$ cat src/rtl/keypad_pkg.sv
// Shared state type, panel constants and key-map helpers for the front-panel keypad scanner.
package keypad_pkg;

    localparam int NUM_ROWS = 4;
    localparam int NUM_COLS = 3;
    localparam logic [3:0] KEY_CANCEL = 4'hA;
    localparam logic [3:0] KEY_START  = 4'hB;

    typedef enum logic [1:0] {
        SCAN     = 2'd0,
        PRESS_DB = 2'd1,
        HELD     = 2'd2,
        REL_DB   = 2'd3
    } kp_state_e;

    // Rows 0..2 carry digits 1..9 in reading order; row 3 is CANCEL / 0 / START.
    function automatic logic [3:0] key_decode(input logic [1:0] row, input logic [1:0] col);
        logic [3:0] code;
        if (row == 2'd3) begin
            case (col)
                2'd0:    code = KEY_CANCEL;
                2'd1:    code = 4'h0;
                2'd2:    code = KEY_START;
                default: code = 4'h0;
            endcase
        end else begin
            code = ({2'b00, row} * 4'd3) + {2'b00, col} + 4'd1;
        end
        return code;
    endfunction

    function automatic logic [1:0] col_index(input logic [NUM_COLS-1:0] col_oh);
        logic [1:0] idx;
        case (col_oh)
            3'b001:  idx = 2'd0;
            3'b010:  idx = 2'd1;
            3'b100:  idx = 2'd2;
            default: idx = 2'd0;
        endcase
        return idx;
    endfunction

    function automatic logic col_onehot(input logic [NUM_COLS-1:0] col);
        return (col == 3'b001) || (col == 3'b010) || (col == 3'b100);
    endfunction

    function automatic logic [NUM_ROWS-1:0] row_onehot(input logic [1:0] row);
        return 4'b0001 << row;
    endfunction

endpackage

$ cat src/rtl/sync_2ff.sv
// Two-flop synchroniser for asynchronous panel inputs, cleared synchronously to zero.
module sync_2ff #(
    parameter int WIDTH = 1
) (
    input  logic             clk,
    input  logic             clear,
    input  logic [WIDTH-1:0] d_i,
    output logic [WIDTH-1:0] q_o
);

    logic [WIDTH-1:0] meta_q;
    logic [WIDTH-1:0] sync_q;

    // Two back-to-back stages give the first flop a full cycle to resolve.
    always_ff @(posedge clk) begin
        if (clear) begin
            meta_q <= {WIDTH{1'b0}};
            sync_q <= {WIDTH{1'b0}};
        end else begin
            meta_q <= d_i;
            sync_q <= meta_q;
        end
    end

    assign q_o = sync_q;

endmodule

$ cat src/rtl/keypad_scan_ctrl.sv
// 4x3 keypad scanner with shared press/release debounce; one key_valid pulse per accepted press.
// Define KEYPAD_AUTOREPEAT_EN to add auto-repeat of held digit keys.
module keypad_scan_ctrl
    import keypad_pkg::*;
#(
    parameter int DEBOUNCE_CYCLES = 4,
    parameter int SCAN_DWELL      = 4,
    parameter int REPEAT_DELAY    = 16,
    parameter int REPEAT_PERIOD   = 8
) (
    input  logic                clk,
    input  logic                clear,
    output logic [NUM_ROWS-1:0] row_out,
    input  logic [NUM_COLS-1:0] col_in,
    output logic [3:0]          key_code,
    output logic                key_valid,
    output logic                key_held
);

    localparam int MAX_A   = (DEBOUNCE_CYCLES > SCAN_DWELL) ? DEBOUNCE_CYCLES : SCAN_DWELL;
    localparam int MAX_B   = (REPEAT_DELAY > REPEAT_PERIOD) ? REPEAT_DELAY : REPEAT_PERIOD;
    localparam int MAX_CNT = (MAX_A > MAX_B) ? MAX_A : MAX_B;
    localparam int CNT_W   = $clog2(MAX_CNT) + 1;
    localparam logic [CNT_W-1:0] CNT_ZERO = {CNT_W{1'b0}};
    localparam logic [CNT_W-1:0] CNT_ONE  = {{(CNT_W-1){1'b0}}, 1'b1};

    function automatic logic [CNT_W-1:0] sat_inc(input logic [CNT_W-1:0] v);
        return (v == {CNT_W{1'b1}}) ? v : v + CNT_ONE;
    endfunction

    logic [NUM_COLS-1:0] col_s;
    kp_state_e           state_q;
    logic [1:0]          row_idx_q;
    logic [NUM_ROWS-1:0] row_out_q;
    logic [NUM_COLS-1:0] cap_oh_q;
    logic [CNT_W-1:0]    dwell_q;
    logic [CNT_W-1:0]    cnt_q;
    logic [3:0]          key_code_q;
    logic                key_valid_q;
    logic                key_held_q;

    logic [1:0]          row_nxt_d;
    logic [CNT_W-1:0]    dwell_inc_d;
    logic [CNT_W-1:0]    cnt_inc_d;
    logic                cap_hit_d;
    logic                rpt_fire_d;

    sync_2ff #(.WIDTH(NUM_COLS)) u_col_sync (
        .clk   (clk),
        .clear (clear),
        .d_i   (col_in),
        .q_o   (col_s)
    );

    assign row_nxt_d   = row_idx_q + 2'd1;
    assign dwell_inc_d = sat_inc(dwell_q);
    assign cnt_inc_d   = sat_inc(cnt_q);
    assign cap_hit_d   = |(col_s & cap_oh_q);

`ifdef KEYPAD_AUTOREPEAT_EN
    logic [CNT_W-1:0] rpt_q;
    logic             rpt_first_q;
    logic [CNT_W-1:0] rpt_inc_d;
    logic [CNT_W-1:0] rpt_target_d;

    assign rpt_inc_d    = sat_inc(rpt_q);
    assign rpt_target_d = rpt_first_q ? CNT_W'(REPEAT_DELAY) : CNT_W'(REPEAT_PERIOD);
    assign rpt_fire_d   = (state_q == HELD) && cap_hit_d && (key_code_q <= 4'h9)
                          && (rpt_inc_d == rpt_target_d);

    // Repeat timer: restarts at every HELD entry, first interval is the longer delay.
    always_ff @(posedge clk) begin
        if (clear) begin
            rpt_q       <= CNT_ZERO;
            rpt_first_q <= 1'b1;
        end else if ((state_q != HELD) || !cap_hit_d) begin
            rpt_q       <= CNT_ZERO;
            rpt_first_q <= 1'b1;
        end else if (rpt_fire_d) begin
            rpt_q       <= CNT_ZERO;
            rpt_first_q <= 1'b0;
        end else begin
            rpt_q       <= rpt_inc_d;
        end
    end
`else
    assign rpt_fire_d = 1'b0;
`endif

    // Scan/debounce state machine; all outputs registered here.
    always_ff @(posedge clk) begin
        if (clear) begin
            state_q     <= SCAN;
            row_idx_q   <= 2'd0;
            row_out_q   <= 4'b0001;
            cap_oh_q    <= 3'b000;
            dwell_q     <= CNT_ZERO;
            cnt_q       <= CNT_ZERO;
            key_code_q  <= 4'h0;
            key_valid_q <= 1'b0;
            key_held_q  <= 1'b0;
        end else begin
            key_valid_q <= 1'b0;
            case (state_q)
                SCAN: begin
                    if (dwell_q == CNT_W'(SCAN_DWELL - 1)) begin
                        dwell_q <= CNT_ZERO;
                        if (col_onehot(col_s)) begin
                            cap_oh_q <= col_s;
                            cnt_q    <= CNT_ZERO;
                            state_q  <= PRESS_DB;
                        end else begin
                            row_idx_q <= row_nxt_d;
                            row_out_q <= row_onehot(row_nxt_d);
                        end
                    end else begin
                        dwell_q <= dwell_inc_d;
                    end
                end
                PRESS_DB: begin
                    if (col_s == cap_oh_q) begin
                        if (cnt_inc_d == CNT_W'(DEBOUNCE_CYCLES)) begin
                            key_code_q  <= key_decode(row_idx_q, col_index(cap_oh_q));
                            key_valid_q <= 1'b1;
                            key_held_q  <= 1'b1;
                            cnt_q       <= CNT_ZERO;
                            state_q     <= HELD;
                        end else begin
                            cnt_q <= cnt_inc_d;
                        end
                    end else begin
                        row_idx_q <= row_nxt_d;
                        row_out_q <= row_onehot(row_nxt_d);
                        dwell_q   <= CNT_ZERO;
                        state_q   <= SCAN;
                    end
                end
                HELD: begin
                    if (!cap_hit_d) begin
                        cnt_q   <= CNT_ZERO;
                        state_q <= REL_DB;
                    end else begin
                        key_valid_q <= rpt_fire_d;
                    end
                end
                REL_DB: begin
                    if (cap_hit_d) begin
                        cnt_q   <= CNT_ZERO;
                        state_q <= HELD;
                    end else if (cnt_inc_d == CNT_W'(DEBOUNCE_CYCLES)) begin
                        key_held_q <= 1'b0;
                        cnt_q      <= CNT_ZERO;
                        row_idx_q  <= row_nxt_d;
                        row_out_q  <= row_onehot(row_nxt_d);
                        dwell_q    <= CNT_ZERO;
                        state_q    <= SCAN;
                    end else begin
                        cnt_q <= cnt_inc_d;
                    end
                end
                default: begin
                    state_q <= SCAN;
                end
            endcase
        end
    end

    assign row_out   = row_out_q;
    assign key_code  = key_code_q;
    assign key_valid = key_valid_q;
    assign key_held  = key_held_q;

endmodule

$ cat config.mk
export PLATFORM = ihp-sg13g2
export DESIGN_NAME = keypad_scan_ctrl
export DESIGN_NICKNAME = d
export VERILOG_FILES = /design/src/rtl/keypad_pkg.sv /design/src/rtl/sync_2ff.sv /design/src/rtl/keypad_scan_ctrl.sv
export SDC_FILE = /design/constraint.sdc
export NUM_CORES = 1
export LEC_CHECK = 0
export BUFFER_PORTS_ARGS = -buffer_cell sg13g2_buf_2
export CORE_MARGIN = 18
export CORE_UTILIZATION = 50
export CTS_BUF_LIST = sg13g2_buf_8
export DETAILED_ROUTE_END_ITERATION = 16
export PLACE_DENSITY = 0.7
export SLEW_MARGIN = 15
export SYNTH_ARGS = -nofsm -noshare
export SYNTH_HDL_FRONTEND = slang
export SYNTH_SLANG_ARGS = --single-unit
$ cat constraint.sdc
create_clock -name clk -period 2.35 [get_ports clk]
set_input_delay 0.3525 -clock clk [delete_from_list [all_inputs] [get_ports clk]]
set_output_delay 0.3525 -clock clk [all_outputs]
set_load 0.01 [all_outputs]
$ cat ihp-sg13g2_excerpts/config.mk
# Excerpt of ihp-sg13g2/config.mk
# A value set with ?= is a default, which the design's own settings replace.
export DONT_USE_CELLS += \
sg13g2_lgcp_1 \
sg13g2_sighold \
sg13g2_slgcp_1 \
sg13g2_dfrbp_2
export IO_PLACER_V ?= Metal2
export IO_PLACER_H ?= Metal3
export MIN_ROUTING_LAYER    ?= Metal2
export MAX_ROUTING_LAYER    ?= Metal5
$ cat ihp-sg13g2_excerpts/tech.lef
# Excerpt of ihp-sg13g2/lef/sg13g2_tech.lef
LAYER Metal1
  TYPE ROUTING ;
  DIRECTION HORIZONTAL ;
  PITCH 0.42 ;
  WIDTH 0.16 ;
END Metal1
LAYER Metal2
  TYPE ROUTING ;
  DIRECTION VERTICAL ;
  PITCH 0.48 ;
  WIDTH 0.20 ;
END Metal2
LAYER Metal3
  TYPE ROUTING ;
  DIRECTION HORIZONTAL ;
  PITCH 0.42 ;
  WIDTH 0.20 ;
END Metal3
LAYER Metal4
  TYPE ROUTING ;
  DIRECTION VERTICAL ;
  PITCH 0.48 ;
  WIDTH 0.20 ;
END Metal4
LAYER Metal5
  TYPE ROUTING ;
  DIRECTION HORIZONTAL ;
  PITCH 0.42 ;
  WIDTH 0.20 ;
END Metal5
# Excerpt of ihp-sg13g2/lef/sg13g2_stdcell.lef
SITE CoreSite
  CLASS CORE ;
  SIZE 0.48 BY 3.78 ;
END CoreSite
$ cat ihp-sg13g2_excerpts/setRC.tcl
# Excerpt of ihp-sg13g2/setRC.tcl
# kohm/um and pF/um, for estimates until the routed wires are extracted.
set_layer_rc -layer Metal2 -resistance 2.53519E-03 -capacitance 1.69121E-04
set_layer_rc -layer Metal3 -resistance 1.54329E-03 -capacitance 1.82832E-04
set_layer_rc -layer Metal4 -resistance 6.31424E-04 -capacitance 1.66454E-04
set_layer_rc -layer Metal5 -resistance 6.84051E-04 -capacitance 8.57431E-05
set_wire_rc -signal -resistance 2.07259E-03 -capacitance 1.73072E-04
set_wire_rc -clock -resistance 2.48603E-03 -capacitance 1.44812E-04
$ cat ihp-sg13g2_excerpts/cells.lib
/* Parts of the Liberty data used for synthesis and timing (excerpt, values as in the source).
   Cells: for some kinds of gate, the type with the most instances after synthesis of run 1. Some
   cells of the worst setup path after layout of run 1 are included. Some of that path's arcs have
   their delay table, in full. Further tables are examples, with their first few index points only.
   Other cells, attributes and tables are omitted. */
/* ihp-sg13g2/lib/sg13g2_stdcell_typ_1p20V_25C.lib */
library (sg13g2_stdcell_typ_1p20V_25C) {
  delay_model : table_lookup;
  capacitive_load_unit (1,pf);
  leakage_power_unit : "1pW";
  time_unit : "1ns";
  voltage_unit : "1V";
  nom_temperature : 25;
  nom_voltage : 1.2;
  operating_conditions (sg13g2_stdcell_typ_1p20V_25C) {
    process : 1;
    temperature : 25;
    voltage : 1.2;
  }
  lu_table_template (TIMING_DELAY_7x7ds1) {
    variable_1 : input_net_transition;
    variable_2 : total_output_net_capacitance;
  }
  power_lut_template (passive_POWER_7x1ds1) {
    variable_1 : input_transition_time;
  }
  cell (sg13g2_a21oi_1) {
    area : 9.072;
    cell_leakage_power : 114.477;
    pin (Y) {
      direction : "output";
      function : "!((A1*A2)+B1)";
    }
    pin (A1) {
      direction : "input";
      capacitance : 0.00301392;
    }
    pin (A2) {
      direction : "input";
      capacitance : 0.00304949;
    }
    pin (B1) {
      direction : "input";
      capacitance : 0.00287829;
    }
  }
  cell (sg13g2_buf_1) {
    area : 7.2576;
    pin (X) {
      direction : "output";
      function : "A";
      timing () {
        related_pin : "A";
        timing_sense : positive_unate;
        timing_type : combinational;
        cell_rise (TIMING_DELAY_7x7ds1) {
          index_1 ("0.0186, 0.0966, 0.174, 0.3294, 0.6408, 1.263, 2.5074");
          index_2 ("0.001, 0.0234, 0.039, 0.0648, 0.108, 0.18, 0.3");
          values ( \
            "0.0497009, 0.115315, 0.158891, 0.230819, 0.350969, 0.551218, 0.884669", \
            "0.0829743, 0.149228, 0.192875, 0.26469, 0.385024, 0.585176, 0.91895", \
            "0.103788, 0.170779, 0.214343, 0.286279, 0.406452, 0.606907, 0.940268", \
            "0.132908, 0.202704, 0.246186, 0.317797, 0.437829, 0.63809, 0.971759", \
            "0.172056, 0.249008, 0.292117, 0.363637, 0.483223, 0.683356, 1.01661", \
            "0.224761, 0.315172, 0.358203, 0.429152, 0.5489, 0.747993, 1.08054", \
            "0.295565, 0.406667, 0.45348, 0.525325, 0.64542, 0.845755, 1.1786" \
          );
        }
      }
    }
    pin (A) {
      direction : "input";
      capacitance : 0.00226339;
    }
  }
  cell (sg13g2_dfrbpq_1) {
    area : 48.9888;
    cell_leakage_power : 510.516;
    pin (Q) {
      direction : "output";
      function : "IQ";
    }
    pin (CLK) {
      direction : "input";
      capacitance : 0.00276968;
      internal_power () {
        rise_power (passive_POWER_7x1ds1) {
          index_1 ("0.0186, 0.0966, 0.174");
          values ( \
            "0.0110468, 0.0106605, 0.0106869" \
          );
        }
      }
    }
    pin (D) {
      direction : "input";
      capacitance : 0.00141962;
    }
    pin (RESET_B) {
      direction : "input";
      capacitance : 0.00508666;
    }
    ff (IQ,IQN) {
      clear : "RESET_B'";
      clocked_on : "CLK";
      next_state : "D";
    }
  }
  cell (sg13g2_nand2_1) {
    area : 7.2576;
    cell_leakage_power : 81.2456;
    pin (Y) {
      direction : "output";
      function : "!(A*B)";
    }
    pin (A) {
      direction : "input";
      capacitance : 0.00288593;
    }
    pin (B) {
      direction : "input";
      capacitance : 0.00297812;
    }
  }
  cell (sg13g2_nor2b_1) {
    area : 9.072;
    cell_leakage_power : 130.258;
    pin (Y) {
      direction : "output";
      function : "!(A+!B_N)";
    }
    pin (A) {
      direction : "input";
      capacitance : 0.00292348;
    }
    pin (B_N) {
      direction : "input";
      capacitance : 0.00226593;
    }
  }
  cell (sg13g2_o21ai_1) {
    area : 9.072;
    cell_leakage_power : 126.64;
    pin (Y) {
      direction : "output";
      function : "!((A1+A2)*B1)";
    }
    pin (A1) {
      direction : "input";
      capacitance : 0.00337155;
    }
    pin (A2) {
      direction : "input";
      capacitance : 0.0033406;
    }
    pin (B1) {
      direction : "input";
      capacitance : 0.00320963;
    }
  }
  cell (sg13g2_or4_2) {
    area : 16.3296;
    pin (X) {
      direction : "output";
      function : "(A+B+C+D)";
      timing () {
        related_pin : "A";
        timing_sense : positive_unate;
        timing_type : combinational;
        cell_fall (TIMING_DELAY_7x7ds1) {
          index_1 ("0.0186, 0.0966, 0.174, 0.3294, 0.6408, 1.263, 2.5074");
          index_2 ("0.001, 0.0468, 0.078, 0.1296, 0.216, 0.36, 0.6");
          values ( \
            "0.231704, 0.337034, 0.381946, 0.44824, 0.549246, 0.711606, 0.978363", \
            "0.257882, 0.363022, 0.408834, 0.474358, 0.575963, 0.738048, 1.00524", \
            "0.277402, 0.382876, 0.428377, 0.494364, 0.595534, 0.757655, 1.02502", \
            "0.308257, 0.41523, 0.461024, 0.527052, 0.628654, 0.791036, 1.05802", \
            "0.353279, 0.464788, 0.511382, 0.578725, 0.681198, 0.844107, 1.11099", \
            "0.411252, 0.531537, 0.581411, 0.650754, 0.754526, 0.918402, 1.1859", \
            "0.483529, 0.621917, 0.676119, 0.751509, 0.859972, 1.0252, 1.2936" \
          );
        }
      }
    }
    pin (A) {
      direction : "input";
      capacitance : 0.00256792;
    }
    pin (B) {
      direction : "input";
      capacitance : 0.00249513;
    }
    pin (C) {
      direction : "input";
      capacitance : 0.0024635;
    }
    pin (D) {
      direction : "input";
      capacitance : 0.00237806;
    }
  }
}
# == Word level (Yosys, flattened, before mapping) ==
# Cells that the tools add are included.
# word_totals
inputBits,5
elab_cells,110
ff_bits,33
# op_classes
n_addsub,5
multipliers,1
eq_ne,27
n_shift,1
n_bitwise,3
n_reduce_logical,15
n_mux,47
# ops
operator,n
5-bit 2-to-1 mux,12
2-bit 2-to-1 mux,16
4-bit 2-to-1 mux,6
5-bit one-hot mux with 4 select lines,1
"2-bit inequality test, second input constant",9
5-bit one-hot mux with 3 select lines,1
5-bit AND reduction,3
4-bit one-hot mux with 3 select lines,1
"5-bit by 1-bit adder with 5-bit output, second input constant",2
"5-bit == test, second input constant",2
"3-bit inequality test, second input constant",3
"2-bit == test, second input constant",4
2-bit one-hot mux with 4 select lines,1
4-bit one-hot mux with 2 select lines,1
"3-bit by 2-bit == test with 1-bit output, second input constant",2
"3-bit == test, second input constant",2
2-bit one-hot mux with 3 select lines,1
3-bit AND reduction,2
6-bit AND reduction,1
3-bit OR reduction,2
"5-bit by 2-bit == test with 1-bit output, second input constant",1
"5-bit by 3-bit == test with 1-bit output, second input constant",1
1-bit 2-to-1 mux,5
"4-bit by 1-bit adder with 4-bit output, second input constant",1
other kinds (16),19

# == Depth between registers and ports, before layout ==
# Gate-level depths: netlist of run 1.
# logic_depth
ltp_word,10
depth_mapped,7
mapped_depth_nobuf,5

# == Cells and area by module ==
# A second synthesis of run 1 with hierarchy kept.
# hier_totals
cells_unflattened,221
hier_area_um2,3534.3
# by_module_without_submodules
module,cells_each,instances,area_each_um2
keypad_scan_ctrl,208,1,3178.7
sync_2ff,13,1,355.6

# == Worst setup path after synthesis of run 1 ==
# No wires, ideal clock.
# synth_path
path_kind,reg-to-reg
start,reg cap_oh_q[0]
end,reg row_out_q[1] (netlist: row_out[1])
arrival_time_ns,1.040
n_path_buf,1
path_stages_with_launch,7
setup_time_ns,0.122
setup_slack_ns,1.189
period_less_slack_ns,1.161
path_cell_list,dfrbpq_1 > buf_16 > xor2_1 > or4_2 > mux2_2 > nand2_2 > mux2_1
# synth_via
elab_chain_cells,4
elab_cells_between_ends,6
cone_classes,3 x eq/ne; 1 x bitwise; 2 x reduce/logical
# synth_rtl
item,line_no,text
"start, declared",keypad_scan_ctrl.sv:35,logic [NUM_COLS-1:0] cap_oh_q;
"start signal, assigned",keypad_scan_ctrl.sv:109,cap_oh_q <= col_s;
3-bit bitwise AND,keypad_scan_ctrl.sv:58,assign cap_hit_d = |(col_s & cap_oh_q);
3-bit OR reduction,keypad_scan_ctrl.sv:58,
2-bit inequality test (no line),--,
6-bit AND reduction (no line) *,--,
"end signal, assigned",keypad_scan_ctrl.sv:114,row_out_q <= row_onehot(row_nxt_d);
"end signal, assigned",keypad_scan_ctrl.sv:133,row_out_q <= row_onehot(row_nxt_d);
"end signal, assigned",keypad_scan_ctrl.sv:154,row_out_q <= row_onehot(row_nxt_d);
"end, declared",keypad_scan_ctrl.sv:34,logic [NUM_ROWS-1:0] row_out_q;
# Mark *: on every way between the ends. The rest lies on a longest branch, timed or not.
# A chain may end at the register's enable or synchronous reset.

# == Worst setup path in the final report of run 1 ==
# layout_path
start,reg state_q[0]
end,reg row_out_q[0] (netlist: row_out[0])
# layout_via
elab_chain_cells,3
elab_cells_between_ends,11
cone_classes,7 x eq/ne; 1 x mux; 3 x reduce/logical
# layout_rtl
item,line_no,text
"start, declared",keypad_scan_ctrl.sv:32,kp_state_e state_q;
"start signal, assigned",keypad_scan_ctrl.sv:93,state_q <= SCAN;
"start signal, assigned",keypad_scan_ctrl.sv:111,state_q <= PRESS_DB;
"start signal, assigned",keypad_scan_ctrl.sv:127,state_q <= HELD;
2-bit == test (tied with other cells),keypad_scan_ctrl.sv:104,case (state_q)
2-bit inequality test (no line) / 3-bit nonzero test (equally long branches),--,
6-bit AND reduction (no line),--,
# Parallel ways exist; a longest one is shown, timed or not.

# == Use of the excerpt's cells after synthesis of run 1 ==
# synth_cells_by_type
cell_type,n,area_um2
dfrbpq_1,33,1616.6
nor2b_1,18,163.3
o21ai_1,15,136.1
a21oi_1,13,117.9
nand2_1,11,79.8
buf_1,4,29.0
or4_2,1,16.3
other types (32),127,1458.7
total,222,3617.8

# == Worst setup path after layout of run 1, arc by arc ==
# With extracted wires. A load is pins plus wire; the timer also models wire resistance, so a delay can differ from the table's value at that load.
# layout_launch
path_kind,reg-to-reg
launch_clk_at_ns,0.1695
# layout_arcs
cell_type,arc,edges,wire_delay_in_ns,in_slew_ns,fanout,output_load_pF,cell_delay_ns,out_arrival_ns
dfrbpq_1,CLK->Q,rise->rise,0.0000,0.0257,2,0.0065,0.1757,0.3452
buf_1,A->X,rise->rise,0.0000,0.0368,8,0.0308,0.1438,0.4890
buf_1,A->X,rise->rise,0.0004,0.1314,7,0.0298,0.1766,0.6661
inv_1,A->Y,rise->fall,0.0003,0.1276,3,0.0154,0.0999,0.7663
or4_2,A->X,fall->fall,0.0002,0.0761,2,0.0095,0.2706,1.0371
mux2_2,A1->X,fall->fall,0.0001,0.0618,5,0.0251,0.1820,1.2192
nand2_2,A->Y,fall->rise,0.0003,0.0697,5,0.0353,0.0936,1.3131
mux2_1,S->X,rise->fall,0.0006,0.1031,1,0.0043,0.1834,1.4970
# layout_capture
arrival_time_ns,1.4970
required_ns,2.4009
setup_slack_ns,0.9038

==> insert_results.sql, run 1 <==
INSERT INTO impl_metrics (metric_group, metric, value, unit) VALUES
('run_status', 'outcome', 'complete, no violations', ''),
('global_route', 'global_route_wire_length_before_repair', '9.482', 'mm'),
('min_path', 'min-delay-path-class', 'flip-flop to flip-flop', ''),
('global_route', 'grt.total_usage', '5.947', '%'),
('die', 'dieWidth', '121.1', 'um'),
('clocking', 'cts_tree', 'done', ''),
('power_and_ir_drop', 'power-per-cell-area', '315.0', 'nW/um^2'),
('setup_path', 'max_stage_delay', '0.27', 'ns'),
('synth', 'synth_largest_type_area_fraction', '44.68', '%'),
('layout', 'fin_nets', '286', ''),
('routing', 'remaining_drc_errors', '0', ''),
('clocking', 'worst_setup_hold_path_clk_slew', '0.03', 'ns'),
('die', 'overall_die_area', '14660', 'sq um'),
('timing', 'finalMaxSlewViolations', '0', ''),
('timing', 'finalCriticalPeriod', '1.446', 'ns'),
('synth', 'synth.avg_cell_area', '16.30', 'sq um'),
('routing', 'antenna_violating_nets_post_route', '0', ''),
('setup_path', 'critPathArrivalTime', '1.50', 'ns'),
('global_route', 'grt_start_max_net_pins', '9', ''),
('synth', 'yosys.cell_count.top_type', 'sg13g2_dfrbpq_1', ''),
('synth', 'yosys.area.top_type', 'sg13g2_dfrbpq_1', ''),
('global_route', 'grt_remaining_overflow', '0', ''),
('setup_path', 'timing_worst_setup_path_type', 'flip-flop to flip-flop', ''),
('power_and_ir_drop', 'static-leakage-power', '0.1968', 'uW'),
('routing', 'wl_metal2', '3.154', 'mm'),
('setup_path', 'cell_type_with_the_highest_occurrence_count_on_the_critical_path', 'sg13g2_buf_1', ''),
('power_and_ir_drop', 'max-vdd-ir-drop', '0.001896', 'V'),
('power_and_ir_drop', 'totalPowerFinal', '1302', 'uW'),
('timing', 'worst_slew_margin_relative_to_its_limit', '89.41', '%'),
('clocking', 'number_of_sinks_on_the_clock_net', '33', ''),
('synth', 'post_synth_main_area_contributors', 'sg13g2_dfrbpq_1, sg13g2_mux2_1, sg13g2_nor2b_1', ''),
('die', 'die_boundary_height', '121.1', 'um'),
('clocking', 'cts.repair_timing.setup_buffer_count', '0', ''),
('timing', 'grt_setup_unrepaired', 'false', ''),
('setup_path', 'setup.worst_path.start', 'state_q[0]', ''),
('timing', 'fanout_violations', '0', ''),
('flow_run', 'maxCapViolCount', '0', ''),
('routing', 'metal3_length', '2.376', 'mm'),
('setup_path', 'r2r_startpoint', 'state_q[0]', ''),
('place', 'place.detailed.instances', '270', ''),
('clocking', 'clockBufferDepth', '2', ''),
('setup_path', 'worstPathMaxFanout', '8', ''),
('clocking', 'clock-root-buffer', 'sg13g2_buf_8', ''),
('routing', 'drt_wl_total', '5.614', 'mm'),
('synth', 'ys.warnings.count', '1', ''),
('die', 'tap-cell-count', '0', ''),
('die', 'core', '7025', 'sq um'),
('setup_path', 'end_kind', 'flip-flop', ''),
('die', 'initial_utilization', '51.50', '%'),
('routing', 'vias_per_cell', '5.724', ''),
('layout', 'finalNonFillerCells', '286', ''),
('place', 'dp_hpwl', '4.106', 'mm'),
('global_route', 'antenna_found_initial', '0', ''),
('die', 'placement_rows', '22', ''),
('setup_path', 'worstPathBufferInverterCount', '3', ''),
('layout', 'drive_above_1_share', '10.84', '%'),
('synth', 'synth_seq_area_share', '44.68', '%'),
('synth', 'synthFlopType', 'sg13g2_dfrbpq_1', ''),
('clocking', 'clock_tree.htree_level_count', '3', ''),
('min_path', 'hold_path_startpoint', 'u_col_sync.meta_q[2]', ''),
('place', 'gp_routability_congestion', '0.4507', ''),
('synth', 'post_synthesis_cell_type_count', '39', ''),
('routing', 'wl_metal4', '83', 'um'),
('die', 'io-pin-count', '15', ''),
('clocking', 'cts_inserted_buffers', '9', ''),
('timing', 'totalNegativeSetupSlack', '0', 'ns'),
('timing', 'worst_pin_slew', '0.2655', 'ns'),
('global_route', 'first_global_vias', '1654', ''),
('timing', 'fmax', '0.6915', 'GHz'),
('synth', 'synth_common_cells', 'sg13g2_dfrbpq_1, sg13g2_nor2b_1, sg13g2_nor2_1', ''),
('timing', 'setup_viol', '0', '');
per-layer routing:
metal / GRT usage [%] / share of wire, %
Metal2: 15.94 / 56
Metal3: 8.710 / 42
Metal4: 0 / 1.5
Metal5: 0 / 0
cell families (layout without fill, tap and decap cells):
kind of cell | Yosys count | after routing | synth area share (%)
AOI/OAI and AO/OA | 43 | 43 | 12.64
xor gates and xnor gates | 5 | 5 | 2.006
buffers and inverters | 24 | 56 | 7.322
DFF | 33 | 33 | 44.68
muxes | 12 | 12 | 6.118
other | 1 | 33 | 0.2006
and+or+nand+nor | 104 | 104 | 27.03
worst register-to-register path, stage delays in order, from the launching register on:
cell and delay, ns:
sg13g2_dfrbpq_1 0.18, sg13g2_buf_1 0.14, sg13g2_buf_1 0.18, sg13g2_inv_1 0.10
sg13g2_or4_2 0.27, sg13g2_mux2_2 0.18, sg13g2_nand2_2 0.09, sg13g2_mux2_1 0.18
state kept, by name (all words and copies together) (netlist names):
| signal | count |
|---|---|
| cnt_q | 5 |
| dwell_q | 5 |
| key_code | 4 |
| row_out | 4 |
| cap_oh_q | 3 |
| u_col_sync.meta_q | 3 |
| u_col_sync.q_o | 3 |
| row_idx_q | 2 |
| state_q | 2 |
| key_held | 1 |
| key_valid | 1 |
per-stage QoR:
step | hold slack (ns) | setup slack [ns] | utilization (%) | cell area (sq um)
final | 0.2577 | 0.9038 | 58.83 | 4133
after global routing | 0.2608 | 0.7681 | 58.83 | 4133
after CTS | 0.2588 | 0.9077 | 58.83 | 4133
after detailed placement | 0.2510 | 0.9272 | 55.27 | 3883
after global placement | 0.2482 | 0.9384 | 55.27 | 3883
after floorplan | 0.2464 | 1.189 | - | 3850
area by class of cell:
cell class	instances	area [sq um]
clock buffers	9	212.3
clock inverters	7	38.10
fillers	387	2892
inverters	11	61.69
multi-input cells	164	1729
flip-flops and latches	33	1617
tie cells	33	239.5
repair buffers	29	235.9
where the power goes:
group	internal [uW]	switching, uW
Sequential	776	7.21
Combinational	28.9	35.3
Clock	289	165
Total	1090	208
cells in the final DEF (no fill, tap or decap), types with 5 or more instances in the layout:
cell	netlist	routed
sg13g2_mux2_1	10	10
sg13g2_buf_1	4	15
sg13g2_nor2_1	17	17
sg13g2_a221oi_1	9	9
sg13g2_nand3_1	7	7
sg13g2_or2_1	5	5
sg13g2_dfrbpq_1	33	33
sg13g2_buf_2	1	14
sg13g2_nand2_1	11	11
sg13g2_nor2b_1	18	18
sg13g2_and3_1	5	5
sg13g2_a21oi_1	13	13
sg13g2_tiehi	1	33
sg13g2_nor3_1	10	10
sg13g2_o21ai_1	15	15
sg13g2_inv_1	10	17
sg13g2_buf_8	2	9
sg13g2_and2_1	6	6
sg13g2_nand2b_1	8	8
path summary, 6_finish.rpt:
path | to | slack [ns] | cells after the start
hold reg to reg | u_col_sync.q_o[2] | 0.26 | 1
setup reg to reg | row_out[0] | 0.90 | 7
hold / removal | u_col_sync.q_o[2] | 0.26 | 1
setup / recovery | row_out[0] | 0.90 | 7
No activity file was read; power rests on OpenSTA's default activity.
==> run 2, diff against run 1 <==
Clock period 2.35 ns to 1.4 ns, I/O delays scaled along.
==> run 2 against run 1 <==
- flip-flop and latch count stayed put
- first-iteration DRC count rose by 85%
- global-route usage barely moved
- combinational power increased by 73%
- via count down 0.24%
- cell area grew 1.1%
- critical endpoint is now cnt_q[1]
- largest cell class unchanged
- highest routed layer unchanged
==> insert_results.sql, run 2 (synthesis results as in run 1) <==
INSERT INTO impl_metrics (metric_group, metric, value, unit) VALUES
('power_and_ir_drop', 'power-per-cell-area', '521.4', 'nW/um^2'),
('die', 'initial_utilization', '51.50', '%'),
('setup_path', 'max_stage_delay', '0.24', 'ns'),
('clocking', 'clkLatencyLatePin', '0.17', 'ns'),
('layout', 'antenna-diode-count', '0', ''),
('clocking', 'clock_tree.htree_level_count', '3', ''),
('place', 'gp_routability_congestion', '0.4525', ''),
('layout', 'fin_nets', '291', ''),
('routing', 'drtIter0Drc', '122', ''),
('layout', 'drive_above_1_share', '11.00', '%'),
('die', 'placement_rows', '22', ''),
('place', 'port_buffers', '14', ''),
('clocking', 'post_cts_resized', '0', ''),
('routing', 'vias_per_cell', '5.612', ''),
('clocking', 'number_of_sinks_on_the_clock_net', '33', ''),
('timing', 'report.final.hold_viol_count', '0', ''),
('timing', 'worst_pin_slew', '0.2313', 'ns'),
('setup_path', 'r2r_setup_slack', '0.13', 'ns'),
('clocking', 'worst_setup_hold_path_clk_slew', '0.03', 'ns'),
('routing', 'maxUsedRoutingLayer', 'Metal4', ''),
('die', 'io-pin-count', '15', ''),
('power_and_ir_drop', 'static-leakage-power', '0.1951', 'uW'),
('global_route', 'grt.total_usage', '5.904', '%'),
('place', 'dp_hpwl', '4.242', 'mm'),
('routing', 'wl_metal4', '129', 'um'),
('timing', 'grt_setup_unrepaired', 'false', ''),
('timing', 'setup_viol', '0', ''),
('clocking', 'cts_tree', 'done', ''),
('setup_path', 'end_kind', 'flip-flop', ''),
('global_route', 'global_route_wire_length_before_repair', '9.511', 'mm'),
('timing', 'final_critical_path_setup_slack', '0.1290', 'ns'),
('timing', 'worst_slew_margin_relative_to_its_limit', '90.78', '%'),
('setup_path', 'cp.required', '1.43', 'ns'),
('power_and_ir_drop', 'internal_cell_power', '1838', 'uW'),
('layout', 'top_library_cells_by_usage_in_the_layout_fill_and_taps_aside', 'sg13g2_dfrbpq_1, sg13g2_tiehi, sg13g2_buf_1', ''),
('routing', 'metal3_length', '2.337', 'mm'),
('routing', 'wire_per_inst', '19.44', 'um'),
('timing', 'finalMaxSlewViolations', '0', ''),
('power_and_ir_drop', 'clock_share_of_power', '34.6', '%'),
('layout', 'reg.largest.list', 'cnt_q (5), dwell_q (5)', ''),
('setup_path', 'cpMaxStageDelayCell', 'sg13g2_dfrbpq_1', ''),
('layout', 'area_growth', '15.45', '%'),
('power_and_ir_drop', 'power_switching_share', '15.61', '%'),
('timing', 'totalNegativeSetupSlack', '0', 'ns'),
('power_and_ir_drop', 'power.share.sequential', '60.3', '%'),
('clocking', 'cts_inserted_buffers', '9', ''),
('setup_path', 'critical_path.cell_chain', 'xor2_1 -> nor3_2 -> a221oi_1 -> buf_1 -> buf_1 -> nor2_1 -> a221oi_1', ''),
('setup_path', 'worstPathMaxFanout', '8', ''),
('timing', 'final.period_utilization', '90.79', '%'),
('die', 'die_boundary_height', '121.1', 'um'),
('global_route', 'grt_remaining_overflow', '0', ''),
('timing', 'fanout_violations', '0', ''),
('routing', 'antenna_violating_nets_post_route', '0', ''),
('routing', 'remaining_drc_errors', '0', ''),
('timing', 'fmax', '0.7868', 'GHz'),
('routing', 'drt_wl_total', '5.658', 'mm'),
('power_and_ir_drop', 'switchingPower', '340.0', 'uW'),
('global_route', 'antenna_found_initial', '0', ''),
('place', 'placement.setup.worst_slack', '0.1409', 'ns'),
('run_status', 'outcome', 'complete, no violations', ''),
('routing', 'vias', '1633', ''),
('die', 'core', '7025', 'sq um'),
('die', 'overall_die_area', '14660', 'sq um'),
('setup_path', 'timing_worst_setup_path_type', 'flip-flop to flip-flop', ''),
('die', 'dieWidth', '121.1', 'um'),
('routing', 'wl_metal2', '3.192', 'mm'),
('setup_path', 'critPathArrivalTime', '1.30', 'ns'),
('clocking', 'clock-root-buffer', 'sg13g2_buf_8', ''),
('power_and_ir_drop', 'comb_power_share', '5.1', '%'),
('global_route', 'grt_start_max_net_pins', '9', ''),
('power_and_ir_drop', 'max-vdd-ir-drop', '0.003452', 'V'),
('timing', 'finalCriticalPeriod', '1.271', 'ns'),
('global_route', 'first_global_vias', '1640', ''),
('flow_run', 'maxCapViolCount', '0', ''),
('setup_path', 'setup.worst_path.start_class', 'flip-flop', ''),
('timing', 'setup_skew', '0.002192', 'ns'),
('die', 'tap-cell-count', '0', ''),
('min_path', 'min-delay-path-class', 'input port to flip-flop', ''),
('power_and_ir_drop', 'totalPowerFinal', '2178', 'uW'),
('clocking', 'clockBufferDepth', '2', ''),
('routing', 'dr_pass1_iterations', '4', '');
==> run 2: final timing paths <==
path | cells past startpoint | startpoint | endpoint
min reg2reg | 1 | u_col_sync.meta_q[0] | u_col_sync.q_o[0]
max | 7 | cap_oh_q[2] | cnt_q[1]
max reg2reg | 7 | cap_oh_q[2] | cnt_q[1]
min | 2 | col_in[1] | u_col_sync.meta_q[1]
==> run 2: power by group through the flow <==
stage	combinational (uW)	sequential, uW	clock (uW)
after floorplan	85.3	1320	0
after global placement	109	1320	0
after detailed placement	109	1320	0
after CTS	109	1310	775
after global routing	124	1320	816
final	111	1310	753
==> run 2: metal layers <==
metal / track usage (%) / vias to the layer above
Metal5: 0 / -
Metal2: 15.71 / 704
Metal4: 0 / 0
Metal1: - / 901
Metal3: 8.735 / 28
==> run 2: what timing repair did <==
item                                    in CTS  in global routing
setup buffers                                0                  2
endpoints found under the setup margin       0                  4
hold buffers                                 0                  0
==> run 2: worst max-delay path: cells and delay by family, from the launching register on <==
kind	cells	cell delay (ns)
compound gates	2	0.29
buf+inv	2	0.30
simple gates	2	0.13
flops	1	0.24
xor+xnor	1	0.17
==> run 2: area by class of cell <==
type	count	area, sq um
Clock inverter	7	38.10
Inverter	11	61.69
Timing Repair Buffer	34	279.4
Multi-Input combinational cell	164	1729
Fill cell	394	2849
Clock buffer	9	212.3
Sequential cell	33	1617
Tie cell	33	239.5
==> run 2: metrics by stage <==
step                util, %  hold WS, ns  cell area, sq um  instances
floorplan                 -       0.2464              3850        254
global placement      55.58       0.2496              3905        273
detailed placement    55.58       0.2500              3905        273
CTS                   59.14       0.1791              4155        289
global route          59.45       0.1792              4177        291
finish                59.45       0.1918              4177        291
==> run 3, diff against run 2 <==
Settings changed: SETUP_SLACK_MARGIN set to 0.2.
==> run 3 against run 2 <==
- flip-flop and latch count unchanged
- total power increased by 0.83%
- global-route usage increased by 0.085 points
- combinational power increased by 9.9%
- clock-buffer cell count is the same
- critical endpoint is now row_idx_q[1]
==> insert_results.sql, run 3 (synthesis results as in run 1) <==
INSERT INTO impl_metrics (metric_group, metric, value, unit) VALUES
('power_and_ir_drop', 'clock_share_of_power', '34.5', '%'),
('routing', 'drtIter0Drc', '159', ''),
('setup_path', 'cpMaxStageDelayCell', 'sg13g2_dfrbpq_2', ''),
('place', 'dp_hpwl', '4.242', 'mm'),
('clocking', 'cts_tree', 'done', ''),
('timing', 'final_critical_path_setup_slack', '0.1915', 'ns'),
('timing', 'final.period_utilization', '86.32', '%'),
('clocking', 'clock-root-buffer', 'sg13g2_buf_8', ''),
('setup_path', 'max_stage_delay', '0.20', 'ns'),
('die', 'placement_rows', '22', ''),
('routing', 'dr_pass1_iterations', '4', ''),
('routing', 'drt_wl_total', '6.057', 'mm'),
('setup_path', 'rr_worst_depth', '7', ''),
('place', 'port_buffers', '14', ''),
('layout', 'fillers', '376', ''),
('clocking', 'number_of_sinks_on_the_clock_net', '33', ''),
('global_route', 'grt.total_usage', '5.989', '%'),
('timing', 'totalNegativeSetupSlack', '0', 'ns'),
('timing', 'fanout_violations', '0', ''),
('flow_run', 'maxCapViolCount', '0', ''),
('setup_path', 'timing_worst_setup_path_type', 'flip-flop to flip-flop', ''),
('layout', 'area_growth', '21.77', '%'),
('die', 'dieWidth', '121.1', 'um'),
('clocking', 'worst_setup_hold_path_clk_slew', '0.03', 'ns'),
('clocking', 'clkLatencyLatePin', '0.17', 'ns'),
('setup_path', 'setup.worst_path.start_class', 'flip-flop', ''),
('setup_path', 'path_depth', '7', ''),
('routing', 'remaining_drc_errors', '0', ''),
('clocking', 'cts_inserted_buffers', '9', ''),
('power_and_ir_drop', 'power-per-cell-area', '498.5', 'nW/um^2'),
('setup_path', 'critPathArrivalTime', '1.26', 'ns'),
('layout', 'layout.cells.most_common', 'sg13g2_buf_1', ''),
('global_route', 'metal4_usage', '0.03267', '%'),
('die', 'initial_utilization', '51.50', '%'),
('routing', 'vias', '1756', ''),
('power_and_ir_drop', 'comb_power_share', '5.5', '%'),
('clocking', 'clock_tree.htree_level_count', '3', ''),
('global_route', 'antenna_found_initial', '0', ''),
('setup_path', 'worstPathMaxFanout', '5', ''),
('timing', 'finalCriticalPeriod', '1.208', 'ns'),
('die', 'die_boundary_height', '121.1', 'um'),
('power_and_ir_drop', 'switchingPower', '347.6', 'uW'),
('place', 'place_area', '3905', 'sq um'),
('setup_path', 'cell_type_with_the_highest_occurrence_count_on_the_critical_path', 'sg13g2_buf_1', ''),
('global_route', 'grt_remaining_overflow', '0', ''),
('global_route', 'first_global_vias', '1648', ''),
('layout', 'drive_above_1_share', '17.31', '%'),
('timing', 'setup_skew', '0.002319', 'ns'),
('power_and_ir_drop', 'power.share.sequential', '60.0', '%'),
('power_and_ir_drop', 'internal_cell_power', '1848', 'uW'),
('run_status', 'outcome', 'complete, no violations', ''),
('die', 'tap-cell-count', '0', ''),
('place', 'gp_routability_congestion', '0.4525', ''),
('global_route', 'grt_busiest_layer', 'Metal2', ''),
('timing', 'report.final.hold_viol_count', '0', ''),
('place', 'placement.setup.worst_slack', '0.1409', 'ns'),
('timing', 'finalMaxSlewViolations', '0', ''),
('layout', 'reg.largest.list', 'cnt_q (5), dwell_q (5)', ''),
('die', 'overall_die_area', '14660', 'sq um'),
('routing', 'vias_per_cell', '5.628', ''),
('global_route', 'grt.metal3_usage', '8.710', '%'),
('global_route', 'grt_util_metal2', '16.11', '%'),
('global_route', 'grt_start_max_net_pins', '9', ''),
('power_and_ir_drop', 'power_switching_share', '15.83', '%'),
('layout', 'antenna-diode-count', '0', ''),
('layout', 'fin_nets', '312', ''),
('routing', 'antenna_violating_nets_post_route', '0', ''),
('setup_path', 'end_kind', 'flip-flop', ''),
('routing', 'wire_per_inst', '19.41', 'um'),
('setup_path', 'cp.required', '1.45', 'ns'),
('die', 'core', '7025', 'sq um'),
('setup_path', 'critical_path.cell_chain', 'xor2_1 -> buf_1 -> or4_2 -> mux2_2 -> buf_1 -> nand3_1 -> mux2_1', ''),
('power_and_ir_drop', 'totalPowerFinal', '2196', 'uW'),
('die', 'io-pin-count', '15', ''),
('timing', 'setup_viol', '0', ''),
('layout', 'top_library_cells_by_usage_in_the_layout_fill_and_taps_aside', 'sg13g2_buf_1, sg13g2_tiehi, sg13g2_dfrbpq_1', ''),
('timing', 'grt_setup_unrepaired', 'true', ''),
('min_path', 'min_delay_path_depth', '2', ''),
('setup_path', 'timing.critical_path.max_delay_family', 'multiplexers', ''),
('setup_path', 'worstPathBufferInverterCount', '2', ''),
('timing', 'worst_slew_margin_relative_to_its_limit', '92.32', '%'),
('clocking', 'clockBufferDepth', '2', ''),
('min_path', 'min-delay-path-class', 'input port to flip-flop', ''),
('layout', 'layout.cell_area.non_filler', '4405', 'sq um'),
('timing', 'worst_pin_slew', '0.1927', 'ns'),
('power_and_ir_drop', 'max-vdd-ir-drop', '0.003453', 'V'),
('global_route', 'global_route_wire_length_before_repair', '9.604', 'mm'),
('power_and_ir_drop', 'static-leakage-power', '0.1847', 'uW'),
('clocking', 'cts_hold_buf', '0', ''),
('layout', 'final_core_util', '62.71', '%'),
('timing', 'fmax', '0.8275', 'GHz');
## run 3: cell types whose count changed in the layout (fill, tap and decap cells not counted), sizes merged
cell and change:
buf +21
## run 3: final cells by class
| class | count | area, sq um | share of cell area, % |
|---|---|---|---|
| clock buffers | 9 | 212.3 | 4.819 |
| tie cells | 33 | 239.5 | 5.437 |
| clock inverters | 7 | 38.10 | 0.8649 |
| flip-flops and latches | 33 | 1638 | 37.19 |
| repair buffers | 55 | 453.6 | 10.30 |
| multi-input cells | 164 | 1762 | 39.99 |
| inverters | 11 | 61.69 | 1.400 |
## run 3: metrics by stage
stage / instances / hold slack, ns
after floorplan: 254 / 0.2464
after global placement: 273 / 0.2496
after detailed placement: 273 / 0.2500
after CTS: 294 / 0.1791
after global routing: 312 / 0.1792
final: 312 / 0.1913
## run 3: power groups by stage
stage / logic [uW] / clock network (uW) / registers (uW)
2_1_floorplan: 85.3 / 0 / 1320
3_3_place_gp: 109 / 0 / 1320
3_5_place_dp: 109 / 0 / 1320
4_1_cts: 110 / 775 / 1310
5_1_grt: 135 / 819 / 1320
6_report: 122 / 757 / 1320
## run 3: what timing repair did
item,in CTS,in global routing
endpoints found under the setup margin,15,16
setup buffers,5,18
pin swaps,3,12
resized for setup,5,17
## run 3: layer usage
layer,part of all wire [%],vias up,wire (um)
Metal1,-,945,-
Metal2,57,764,3445
Metal3,40,47,2400
Metal4,3.5,0,212
Metal5,0,-,0
## run 3: worst paths after layout
kind | start | to | slack [ns]
setup / recovery | u_col_sync.q_o[1] | row_idx_q[1] | 0.19
hold / removal | col_in[1] | u_col_sync.meta_q[1] | 0.19
setup reg to reg | u_col_sync.q_o[1] | row_idx_q[1] | 0.19
hold reg to reg | u_col_sync.meta_q[0] | u_col_sync.q_o[0] | 0.26
